[src/rtl/proj_sweep_sequencer.sv]
// Exhaustive sweep of an N_IN-input single-output cone: issues every input pattern,
// packs the sampled results into truth-table words, and keeps an onset count and CRC-16.
module proj_sweep_sequencer #(
  parameter int unsigned N_IN   = 8,
  parameter int unsigned LAT    = 0,
  parameter int unsigned WORD_W = 8
) (
  input  logic              clk,
  input  logic              rst,
  input  logic              start,
  output logic [N_IN-1:0]   pat_o,
  input  logic              res_i,
  output logic              busy,
  output logic              done,
  output logic [WORD_W-1:0] tt_data,
  output logic              tt_valid,
  input  logic              tt_ready,
  output logic [N_IN:0]     onset_cnt,
  output logic [15:0]       sig
);

  localparam int unsigned NPAT = 1 << N_IN;
  localparam int unsigned PW   = N_IN + 1;
  localparam int unsigned PK_W = (WORD_W > 1) ? $clog2(WORD_W) : 1;
  localparam int unsigned CW   = $clog2(2 * WORD_W + LAT + 2) + 2;
  localparam logic [15:0] CRC_POLY = 16'h1021;
  localparam logic [15:0] CRC_INIT = 16'hFFFF;

  typedef enum logic [2:0] {
    S_IDLE,
    S_ISSUE,
    S_DRAIN,
    S_FLUSH,
    S_DONE
  } state_e;

  state_e            state_q, state_d;
  logic [PW-1:0]     p_q, p_d;
  logic [N_IN-1:0]   pat_q, pat_d;
  logic [LAT:0]      vld_q, vld_d;
  logic [WORD_W-1:0] pack_q, pack_d;
  logic [PK_W-1:0]   packed_q, packed_d;
  logic [WORD_W-1:0] data_q, data_d;
  logic [WORD_W-1:0] tail_q, tail_d;
  logic [1:0]        fcnt_q, fcnt_d;
  logic              tt_valid_q, tt_valid_d;
  logic              busy_q, busy_d;
  logic              done_q, done_d;
  logic [N_IN:0]     onset_q, onset_d;
  logic [15:0]       sig_q, sig_d;

  logic              issue;
  logic              push;
  logic              pop;
  logic              fb;
  logic              credit_ok;
  logic [CW-1:0]     inflight;
  logic [WORD_W-1:0] word_c;

  // Next-state, issue credit, result sampling and output FIFO
  always_comb begin
    state_d    = state_q;
    p_d        = p_q;
    pat_d      = pat_q;
    vld_d      = '0;
    pack_d     = pack_q;
    packed_d   = packed_q;
    data_d     = data_q;
    tail_d     = tail_q;
    fcnt_d     = fcnt_q;
    onset_d    = onset_q;
    sig_d      = sig_q;
    issue      = 1'b0;
    push       = 1'b0;
    pop        = tt_valid_q & tt_ready;
    fb         = 1'b0;
    word_c     = '0;
    inflight   = '0;

    for (int unsigned i = 0; i <= LAT; i++) begin
      inflight = inflight + CW'(vld_q[i]);
    end
    // Never commit more bits than the pack register plus free FIFO slots can hold
    credit_ok = (CW'(packed_q) + inflight + CW'(1)) <=
                (CW'(WORD_W) * (CW'(2) - CW'(fcnt_q)));

    case (state_q)
      S_IDLE: begin
        if (start) begin
          state_d  = S_ISSUE;
          p_d      = '0;
          onset_d  = '0;
          sig_d    = CRC_INIT;
          pack_d   = '0;
          packed_d = '0;
        end
      end
      S_ISSUE: begin
        if (credit_ok) begin
          issue = 1'b1;
          pat_d = p_q[N_IN-1:0];
          p_d   = p_q + PW'(1);
          if (p_q == PW'(NPAT - 1)) begin
            state_d = S_DRAIN;
          end
        end
      end
      S_DRAIN: begin
        if (inflight == '0) begin
          state_d = S_FLUSH;
        end
      end
      S_FLUSH: begin
        if (fcnt_q == 2'd0) begin
          state_d = S_DONE;
        end
      end
      S_DONE: begin
        state_d = S_IDLE;
      end
      default: begin
        state_d = S_IDLE;
      end
    endcase

    vld_d[0] = issue;
    for (int unsigned i = 1; i <= LAT; i++) begin
      vld_d[i] = vld_q[i-1];
    end

    // A token leaving the pipe marks res_i as the result of the oldest pattern in flight
    if (vld_q[LAT]) begin
      word_c          = pack_q;
      word_c[packed_q] = res_i;
      if (res_i) begin
        onset_d = onset_q + PW'(1);
      end
      fb    = sig_q[15] ^ res_i;
      sig_d = {sig_q[14:0], 1'b0} ^ (fb ? CRC_POLY : 16'h0000);
      if (packed_q == PK_W'(WORD_W - 1)) begin
        push     = 1'b1;
        pack_d   = '0;
        packed_d = '0;
      end else begin
        pack_d   = word_c;
        packed_d = packed_q + PK_W'(1);
      end
    end

    // Two-entry FIFO: data_q is the head presented on tt_data, tail_q the second entry
    case ({push, pop})
      2'b10: begin
        if (fcnt_q == 2'd0) begin
          data_d = word_c;
        end else begin
          tail_d = word_c;
        end
        fcnt_d = fcnt_q + 2'd1;
      end
      2'b01: begin
        if (fcnt_q == 2'd2) begin
          data_d = tail_q;
        end
        fcnt_d = fcnt_q - 2'd1;
      end
      2'b11: begin
        if (fcnt_q == 2'd1) begin
          data_d = word_c;
        end else begin
          data_d = tail_q;
          tail_d = word_c;
        end
      end
      default: begin
        fcnt_d = fcnt_q;
      end
    endcase

    tt_valid_d = (fcnt_d != 2'd0);
    busy_d     = (state_d != S_IDLE);
    done_d     = (state_d == S_DONE);
  end

  // State and datapath registers
  always_ff @(posedge clk or posedge rst) begin
    if (rst) begin
      state_q    <= S_IDLE;
      p_q        <= '0;
      pat_q      <= '0;
      vld_q      <= '0;
      pack_q     <= '0;
      packed_q   <= '0;
      data_q     <= '0;
      tail_q     <= '0;
      fcnt_q     <= 2'd0;
      tt_valid_q <= 1'b0;
      busy_q     <= 1'b0;
      done_q     <= 1'b0;
      onset_q    <= '0;
      sig_q      <= CRC_INIT;
    end else begin
      state_q    <= state_d;
      p_q        <= p_d;
      pat_q      <= pat_d;
      vld_q      <= vld_d;
      pack_q     <= pack_d;
      packed_q   <= packed_d;
      data_q     <= data_d;
      tail_q     <= tail_d;
      fcnt_q     <= fcnt_d;
      tt_valid_q <= tt_valid_d;
      busy_q     <= busy_d;
      done_q     <= done_d;
      onset_q    <= onset_d;
      sig_q      <= sig_d;
    end
  end

  assign pat_o     = pat_q;
  assign busy      = busy_q;
  assign done      = done_q;
  assign tt_data   = data_q;
  assign tt_valid  = tt_valid_q;
  assign onset_cnt = onset_q;
  assign sig       = sig_q;

  // The issue credit rule guarantees a full FIFO is only written when it is also popped
  a_no_fifo_overflow: assert property (@(posedge clk) disable iff (rst)
    !(push && (fcnt_q == 2'd2) && !pop));

endmodule

[config.mk]
export PLATFORM = ihp-sg13g2
export DESIGN_NAME = proj_sweep_sequencer
export DESIGN_NICKNAME = d
export VERILOG_FILES = /design/src/rtl/proj_sweep_sequencer.sv
export SDC_FILE = /design/constraint.sdc
export NUM_CORES = 1
export LEC_CHECK = 0
export BUFFER_PORTS_ARGS = -buffer_cell sg13g2_buf_2
export CORE_UTILIZATION = 35
export DETAILED_ROUTE_END_ITERATION = 10
export GPL_TIMING_DRIVEN = 0
export MAX_ROUTING_LAYER = Metal4
export PLACE_DENSITY_LB_ADDON = 0.15
export REMOVE_ABC_BUFFERS = 1
export SLEW_MARGIN = 25
export SYNTH_ARGS = -nofsm -noshare
export SYNTH_HDL_FRONTEND = slang
export SYNTH_SLANG_ARGS = --single-unit
[constraint.sdc]
create_clock -name clk -period 2.2 [get_ports clk]
set_input_delay 0.11 -clock clk [delete_from_list [all_inputs] [get_ports clk]]
set_output_delay 0.11 -clock clk [all_outputs]
set_load 0.005 [all_outputs]
==> flow_metrics.tcl, run 1 <==
set metrics [dict create \
    hold_depth 3 \
    period_minus_slack_ns 1.69 \
    n_antenna_cell 0 \
    drive_gt1_share_pct 15.9 \
    grt_overflow_total 0 \
    cts_resized 0 \
    cts-hold-fix-buffers 1 \
    crit_required_ns 2.41 \
    pin_count 49 \
    synth_top_area_share_pct 56.4 \
    grt_setup_unrepaired "no" \
    metal2_length_um 6370 \
    start_util_pct 35.7 \
    gp_congestion 0.584 \
    leakage_nw 738 \
    vias_per_cell 6.16 \
    cts-root-buf "buf_4" \
    endpoint_kind "register" \
    grt_pass1_vias 3023 \
    yosysMostFrequentCell "dfrbpq_1" \
    synthToLayoutAreaGrowth_pct 13.4 \
    routed_wl_um 12000 \
    yosys-top-cells-count "77 x dfrbpq_1, 54 x o21ai_1, 37 x inv_1" \
    ant_nets 0 \
    post-cts-setup-buffers 0 \
    critPathLaunchType "register" \
    hold_class "input pin to register" \
    dp_hpwl_um 9000 \
    yosys_warnings 1 \
    ys_ff_latch 77 \
    core_area_mm2 0.0187 \
    drv_fanout 1 \
    path_clk_slew_ns 0.03 \
    drt_iter0_drc 113 \
    die_w_um 173 \
    cts.sinks 77 \
    drc 0 \
    dr.pass1.iters 4 \
    slew_headroom_pct 77.8 \
    finalSetupViolations 0 \
    crit_fanout 8 \
    maxClockFrequency_mhz 590 \
    fin_tns_setup_ns 0 \
    grt_pass1_wl_um 19400 \
    antenna_found_initial 0 \
    drv_slew 0 \
    synth.top_cells.by_area "dfrbpq_1 56%, o21ai_1 7.3%, mux2_1 6.8%" \
    synthFlopType "dfrbpq_1" \
    fin_worst_skew_ns 0.00452 \
    die-height_um 173 \
    synth_top_cell_by_area "dfrbpq_1" \
    grt_util_all_layers_pct 7.80 \
    portBuffers 48 \
    post-route-period-util_pct 77.0 \
    final_nets 463 \
    htreeDepth 4 \
    tritoncts "built" \
    via_count 2827 \
    place_ws_ns 0.511 \
    critPathKind "register to register" \
    yosysSeqAreaShare_pct 56.4 \
    final_core_util_pct 40.5 \
    p_per_area_mw_per_mm2 686 \
    synth_area_mm2 0.00669 \
    num_rows 36 \
    ir_drop_mv 5.64 \
    outcome "finished with violations" \
    numCtsBuffers 17 \
    insertion_delay_ns 0.33 \
    n_tap_cell 0 \
    synth.avg_cell_area_um2 18.0 \
    die_area_mm2 0.0300 \
    worst_r2r_path_depth 8 \
    synthCells 371 \
    metal4WireLength_um 167 \
    worstMarginPinSlew_ns 0.556 \
    clk_path_buf_depth 2 \
    cap_viol_max_count 0 \
    wl_per_cell_um 26.1 \
    violations "fanout limit" \
    metal3_length_um 5460 \
    layout_setup_ws_ns 0.506 \
    timing_hold_violations_final 0 \
    synthDistinctLibCells 32 \
    grt_max_degree 17 \
    worstPathArrival_ns 1.90 \
    stdcell_count 459 \
    dp.cells 438 \
]
-- placed cells by master (no fill, tap or decap), types with 5 or more instances in the layout --
cell type | synthesis | routed
a21o_1 | 5 | 5
a22oi_1 | 8 | 8
xnor2_1 | 7 | 7
buf_2 | 8 | 48
a21oi_1 | 16 | 16
nor2b_1 | 7 | 7
inv_1 | 37 | 40
nand2_1 | 29 | 29
buf_1 | 5 | 38
nor3_1 | 8 | 8
o21ai_1 | 54 | 54
nand3_1 | 35 | 35
dfrbpq_1 | 77 | 77
mux2_1 | 25 | 25
buf_8 | 5 | 16
nand3b_1 | 5 | 5
nor2_1 | 11 | 11
-- critical path: stages, from the launching register on --
cell	delay, ns
dfrbpq_1	0.21
buf_1	0.20
and4_1	0.33
a21oi_2	0.14
nand2_2	0.05
buf_1	0.21
buf_1	0.22
a221oi_1	0.12
a21oi_1	0.09
-- layout make-up --
cell class	instances	area (um2)
Multi-Input combinational cell	238	2470
Timing Repair Buffer	87	728
Inverter	37	201
Clock inverter	3	16.3
Sequential cell	77	3770
Fill cell	1156	11200
Clock buffer	17	392
-- flip-flops by register name, summed over array words and instances (netlist names), 2 cells and up --
register / flops
onset_cnt: 9
p_q: 9
packed_q: 3
pat_o: 8
tail_q: 8
tt_data: 8
fcnt_q: 2
sig: 16
pack_q: 8
state_q: 2
-- cell families (layout without fill, tap and decap cells) --
| family | after synthesis | in the layout | synth area share, % |
|---|---|---|---|
| AO/OA/AOI/OAI | 87 | 87 | 12.6 |
| XOR/XNOR | 9 | 9 | 1.95 |
| buffers and inverters | 56 | 144 | 6.62 |
| flip-flops | 77 | 77 | 56.4 |
| multiplexers | 25 | 25 | 6.78 |
| AND/OR/NAND/NOR | 117 | 117 | 15.7 |
-- power breakdown --
part           internal [mW]  switching [mW]
logic                  0.672           0.730
registers               2.65           0.229
clock network          0.552           0.372
-- stage by stage --
stage | cell area (um2) | hold WS [ns] | power, mW
after floorplan | 6450 | 0.223 | 3.76
after global placement | 6880 | 0.263 | 4.25
after detailed placement | 7160 | 0.267 | 4.33
after CTS | 7580 | 0.110 | 5.28
after global routing | 7580 | 0.112 | 5.55
final | 7580 | 0.119 | 5.21
-- routing by layer --
layer | track usage (%) | vias to the layer above | part of all wire [%]
Metal5 | - | - | 0
Metal4 | 0 | 0 | 1.4
Metal3 | 9.29 | 31 | 46
Metal2 | 13.6 | 1293 | 53
Metal1 | - | 1503 | -
-- path summary, 6_finish.rpt --
path | startpoint | endpoint | slack (ns)
setup reg to reg | vld_q | p_q[7] | 0.51
hold reg to reg | pack_q[7] | pack_q[7] | 0.28
hold / removal | res_i | tail_q[1] | 0.12
min in group asynchronous | rst | sig[10] | 0.20
setup / recovery | vld_q | p_q[7] | 0.51
max in group asynchronous | rst | onset_cnt[5] | 1.48
No activity file was read; power rests on OpenSTA's default activity.
==> run 2: changes to the inputs <==
Clock period 2.2 ns to 1.4 ns, I/O delays scaled along.
==> run 2 against run 1 <==
The run still ends with fanout limit unresolved. Sequential cell count unchanged. Non-clock buffer count up 6. Wire length is 0.63% higher. Sequential share of layout area shrank 0.48 points. Global-route usage hardly changed. Setup slack worse by 0.40 ns. Largest power group unchanged.
==> flow_metrics.tcl, run 2 (synthesis results as in run 1) <==
set metrics [dict create \
    outcome "finished with violations" \
    violations "fanout limit" \
    die-height_um 173 \
    dr.pass1.iters 4 \
    ant_nets 0 \
    pin_count 49 \
    mostFrequentLayoutCells "77 x dfrbpq_1, 54 x o21ai_1, 54 x buf_2, 40 x inv_1, 37 x buf_1" \
    insertion_delay_ns 0.34 \
    maxClockFrequency_mhz 775 \
    place_ws_ns -0.289 \
    tritoncts "built" \
    endpoint_kind "register" \
    htreeDepth 4 \
    n_antenna_cell 0 \
    grt_pass1_vias 3024 \
    vias_per_cell 6.10 \
    dp_hpwl_um 9000 \
    finalSetupViolations 0 \
    worstMarginPinSlew_ns 0.309 \
    antenna_found_initial 0 \
    ir_drop_mv 14.4 \
    grt_pass1_wl_um 19400 \
    largest_reg_flops 16 \
    critPathKind "register to register" \
    drc 0 \
    drv_fanout 1 \
    die_area_mm2 0.0300 \
    grt_util_all_layers_pct 7.81 \
    post-route-period-util_pct 92.1 \
    p_per_area_mw_per_mm2 1070 \
    grt_overflow_total 0 \
    die_w_um 173 \
    synthToLayoutAreaGrowth_pct 14.5 \
    fin_tns_setup_ns 0 \
    cap_viol_max_count 0 \
    critPathLaunchType "register" \
    routed_wl_um 12100 \
    n_tap_cell 0 \
    metal4WireLength_um 192 \
    leakage_nw 732 \
    metal2_length_um 6480 \
    stdcell_count 465 \
    fin_worst_skew_ns 0.00469 \
    wl_per_cell_um 26.0 \
    numCtsBuffers 17 \
    whs_ns 0.0790 \
    gp_congestion 0.584 \
    grt_max_degree 17 \
    start_util_pct 35.7 \
    metal3_length_um 5410 \
    via_count 2836 \
    num_rows 36 \
    slew_headroom_pct 87.7 \
    dp.cells 438 \
    layout_setup_ws_ns 0.110 \
    grt_setup_unrepaired "no" \
    clk_path_buf_depth 2 \
    crit_required_ns 1.62 \
    drv_slew 0 \
    cts.sinks 77 \
    path_clk_slew_ns 0.03 \
    worstPathArrival_ns 1.51 \
    hold_class "input pin to register" \
    drt_iter0_drc 84 \
    portBuffers 48 \
    final_nets 469 \
    timing_hold_violations_final 0 \
    period_minus_slack_ns 1.29 \
    core_area_mm2 0.0187 \
    final_common_cell "dfrbpq_1" \
    crit_fanout 8 \
    placed_area_mm2 0.00716 \
    drive_gt1_share_pct 17.6 \
    cts-root-buf "buf_4" \
    final_area_mm2 0.00766 \
]
-- run 2: cell types whose count changed in the layout (fill, tap and decap cells not counted) --
cell and delta:
buf_2 +6, and4_1 -1, and4_2 +1, buf_1 -1, buf_4 +1, nor4_1 -1
nor4_2 +1
-- run 2: report_power, final --
part           switching [mW]  internal (mW)
Clock                   0.582          0.867
Combinational            1.16           1.09
Sequential              0.361           4.17
Total                    2.10           6.12
-- run 2: final cells by class --
type	count	area [um2]
Clock buffer	17	392
Clock inverter	3	16.3
Fill cell	1164	11100
Inverter	37	201
Multi-Input combinational cell	238	2490
Sequential cell	77	3770
Timing Repair Buffer	93	789
-- run 2: metrics by stage --
step           util [%]  power, mW
2_1_floorplan         -       5.91
3_3_place_gp       36.7       6.68
3_5_place_dp       38.2       6.81
4_1_cts            40.5       8.30
5_1_grt            40.9       8.76
6_report           40.9       8.22
-- run 2: layer usage --
layer	share of wire, %	vias to the layer above	track usage [%]
Metal1	-	1515	-
Metal2	54	1300	13.6
Metal3	45	21	9.29
Metal4	1.6	0	0
Metal5	0	-	-
-- run 2: what timing repair did --
action,4_1_cts,5_1_grt
cloned,0,0
endpoints found under the setup margin,25,13
pin swaps,2,3
setup buffers,0,7
hold buffers,1,0
endpoints found under the hold margin,1,0
gates resized for setup,6,4
-- run 2: final timing paths --
kind                             start  cells after the start            to  slack, ns
max                        packed_q[1]                      7    tt_data[6]       0.11
min                              res_i                      3     tail_q[1]       0.08
max in group asynchronous          rst                      5  onset_cnt[5]       0.72
min in group asynchronous          rst                      3       sig[10]       0.16
max reg2reg                packed_q[1]                      7    tt_data[6]       0.11
min reg2reg                  pack_q[7]                      2     pack_q[7]       0.27
-- run 2: critical path, stage by stage (launching register included) --
cell      delay [ns]
dfrbpq_1        0.21
buf_2           0.14
and4_2          0.26
a21o_1          0.16
buf_2           0.14
nand3_1         0.10
o21ai_1         0.05
mux2_1          0.11
==> run 3: changes to the inputs <==
Settings changed: BUFFER_PORTS_ARGS -buffer_cell sg13g2_buf_2 to -buffer_cell sg13g2_buf_4.
==> run 3 against run 2 <==
The run still ends with fanout limit unresolved. Largest power group unchanged. First-iteration DRC count is 36% higher. Largest cell class unchanged. Wire length is 0.94% lower. Die area stayed put. Sequential power about the same.
==> flow_metrics.tcl, run 3 (synthesis results as in run 1) <==
set metrics [dict create \
    outcome "finished with violations" \
    violations "fanout limit" \
    die_area_mm2 0.0300 \
    slew_headroom_pct 88.3 \
    gr-usage-metal4_pct 0.0150 \
    place_ws_ns -0.301 \
    grt_util_all_layers_pct 7.65 \
    n_tap_cell 0 \
    cts-root-buf "buf_4" \
    p_per_area_mw_per_mm2 1070 \
    fin_worst_skew_ns 0.00457 \
    path_clk_slew_ns 0.03 \
    worst_r2r_path_depth 7 \
    grt_max_degree 17 \
    layout_setup_ws_ns 0.0965 \
    hold_class "input pin to asynchronous set/reset pin" \
    gp_congestion 0.584 \
    drt_iter0_drc 114 \
    worstPathArrival_ns 1.52 \
    start_util_pct 35.7 \
    critPathLaunchType "register" \
    leakage_nw 727 \
    insertion_delay_ns 0.33 \
    wl_per_cell_um 25.8 \
    portBuffers 48 \
    fin_tns_setup_ns 0 \
    r2r_end "tt_data[6]" \
    via_count 2810 \
    final_nets 467 \
    clk_path_buf_depth 2 \
    period_minus_slack_ns 1.30 \
    cap_viol_max_count 0 \
    critPathLaunch "packed_q[1]" \
    final_area_mm2 0.00790 \
    largest_reg_flops 16 \
    ir_drop_mv 11.4 \
    final_common_cell "dfrbpq_1" \
    maxClockFrequency_mhz 767 \
    grt_pass1_wl_um 19000 \
    metal3_usage_pct 8.84 \
    reg2reg_slack_ns 0.1 \
    routed_wl_um 12000 \
    power_mw 8.45 \
    final_core_util_pct 42.1 \
    drv_fanout 1 \
    drive_gt1_share_pct 17.7 \
    post-route-period-util_pct 93.1 \
    timing_hold_violations_final 0 \
    vias_per_cell 6.07 \
    die_w_um 173 \
    grt_pass1_vias 2971 \
    mostFrequentLayoutCells "77 x dfrbpq_1, 54 x o21ai_1, 49 x buf_4, 40 x inv_1" \
    crit_required_ns 1.62 \
    pin_count 49 \
    htreeDepth 4 \
    rr_startpoint "packed_q[1]" \
    antenna_found_initial 0 \
    worstMarginPinSlew_ns 0.294 \
    grt_overflow_total 0 \
    numCtsBuffers 17 \
    crit_fanout 8 \
    grt_setup_unrepaired "no" \
    synthToLayoutAreaGrowth_pct 18.1 \
    dr.pass1.iters 4 \
    die-height_um 173 \
    critPathKind "register to register" \
    top_usage_layer "Metal2" \
    cts.sinks 77 \
    ant_nets 0 \
    placed_area_mm2 0.00742 \
    finalSetupViolations 0 \
    tritoncts "built" \
    gr-usage-metal2_pct 13.7 \
    core_area_mm2 0.0187 \
    num_rows 36 \
    drv_slew 0 \
    n_antenna_cell 0 \
    endpoint_kind "register" \
    endpoint "tt_data[6]" \
    dp_hpwl_um 8950 \
    drc 0 \
]
run 3: per-layer routing:
layer   vias up  wire, um
Metal5        -         0
Metal2     1271      6510
Metal4        0        81
Metal3       24      5370
Metal1     1515         -
run 3: area by class of cell:
cell class              instances  area [um2]
flip-flops and latches         77        3770
repair buffers                 91        1030
inverters                      37         201
fillers                      1137       10800
clock buffers                  17         392
clock inverters                 3        16.3
multi-input cells             238        2490
run 3: through the flow:
stage,hold WS [ns],cells
finish,0.0608,463
global route,0.0582,463
CTS,0.0564,458
detailed placement,0.268,438
global placement,0.264,400
floorplan,0.183,352
run 3: where the power goes:
part	switching [mW]	internal (mW)	total, mW
sequential	0.368	4.17	4.53
combinational	1.18	1.29	2.46
clock	0.588	0.867	1.46
total	2.13	6.32	8.45
run 3: worst min path at each step:
| stage | start | cells after the start | to |
|---|---|---|---|
| floorplan | res_i | 2 | onset_cnt[1] |
| global placement | pack_q[7] | 2 | pack_q[7] |
| detailed placement | pack_q[7] | 2 | pack_q[7] |
| CTS | res_i | 3 | tail_q[1] |
| global route | rst | 3 | tt_valid |
| finish | rst | 3 | tt_valid |
run 3: critical path: stages (launching register included):
cell      delay, ns
dfrbpq_1       0.21
buf_2          0.13
and4_2         0.26
a21o_1         0.17
buf_2          0.15
nand3_1        0.10
o21ai_1        0.06
mux2_1         0.11
run 3: repair_timing:
action	in CTS	in global routing
hold buffers	1	0
setup buffers	0	5
hold endpoints to repair	1	0
endpoints found under the setup margin	29	12
resized for setup	6	3
pin swaps	2	2
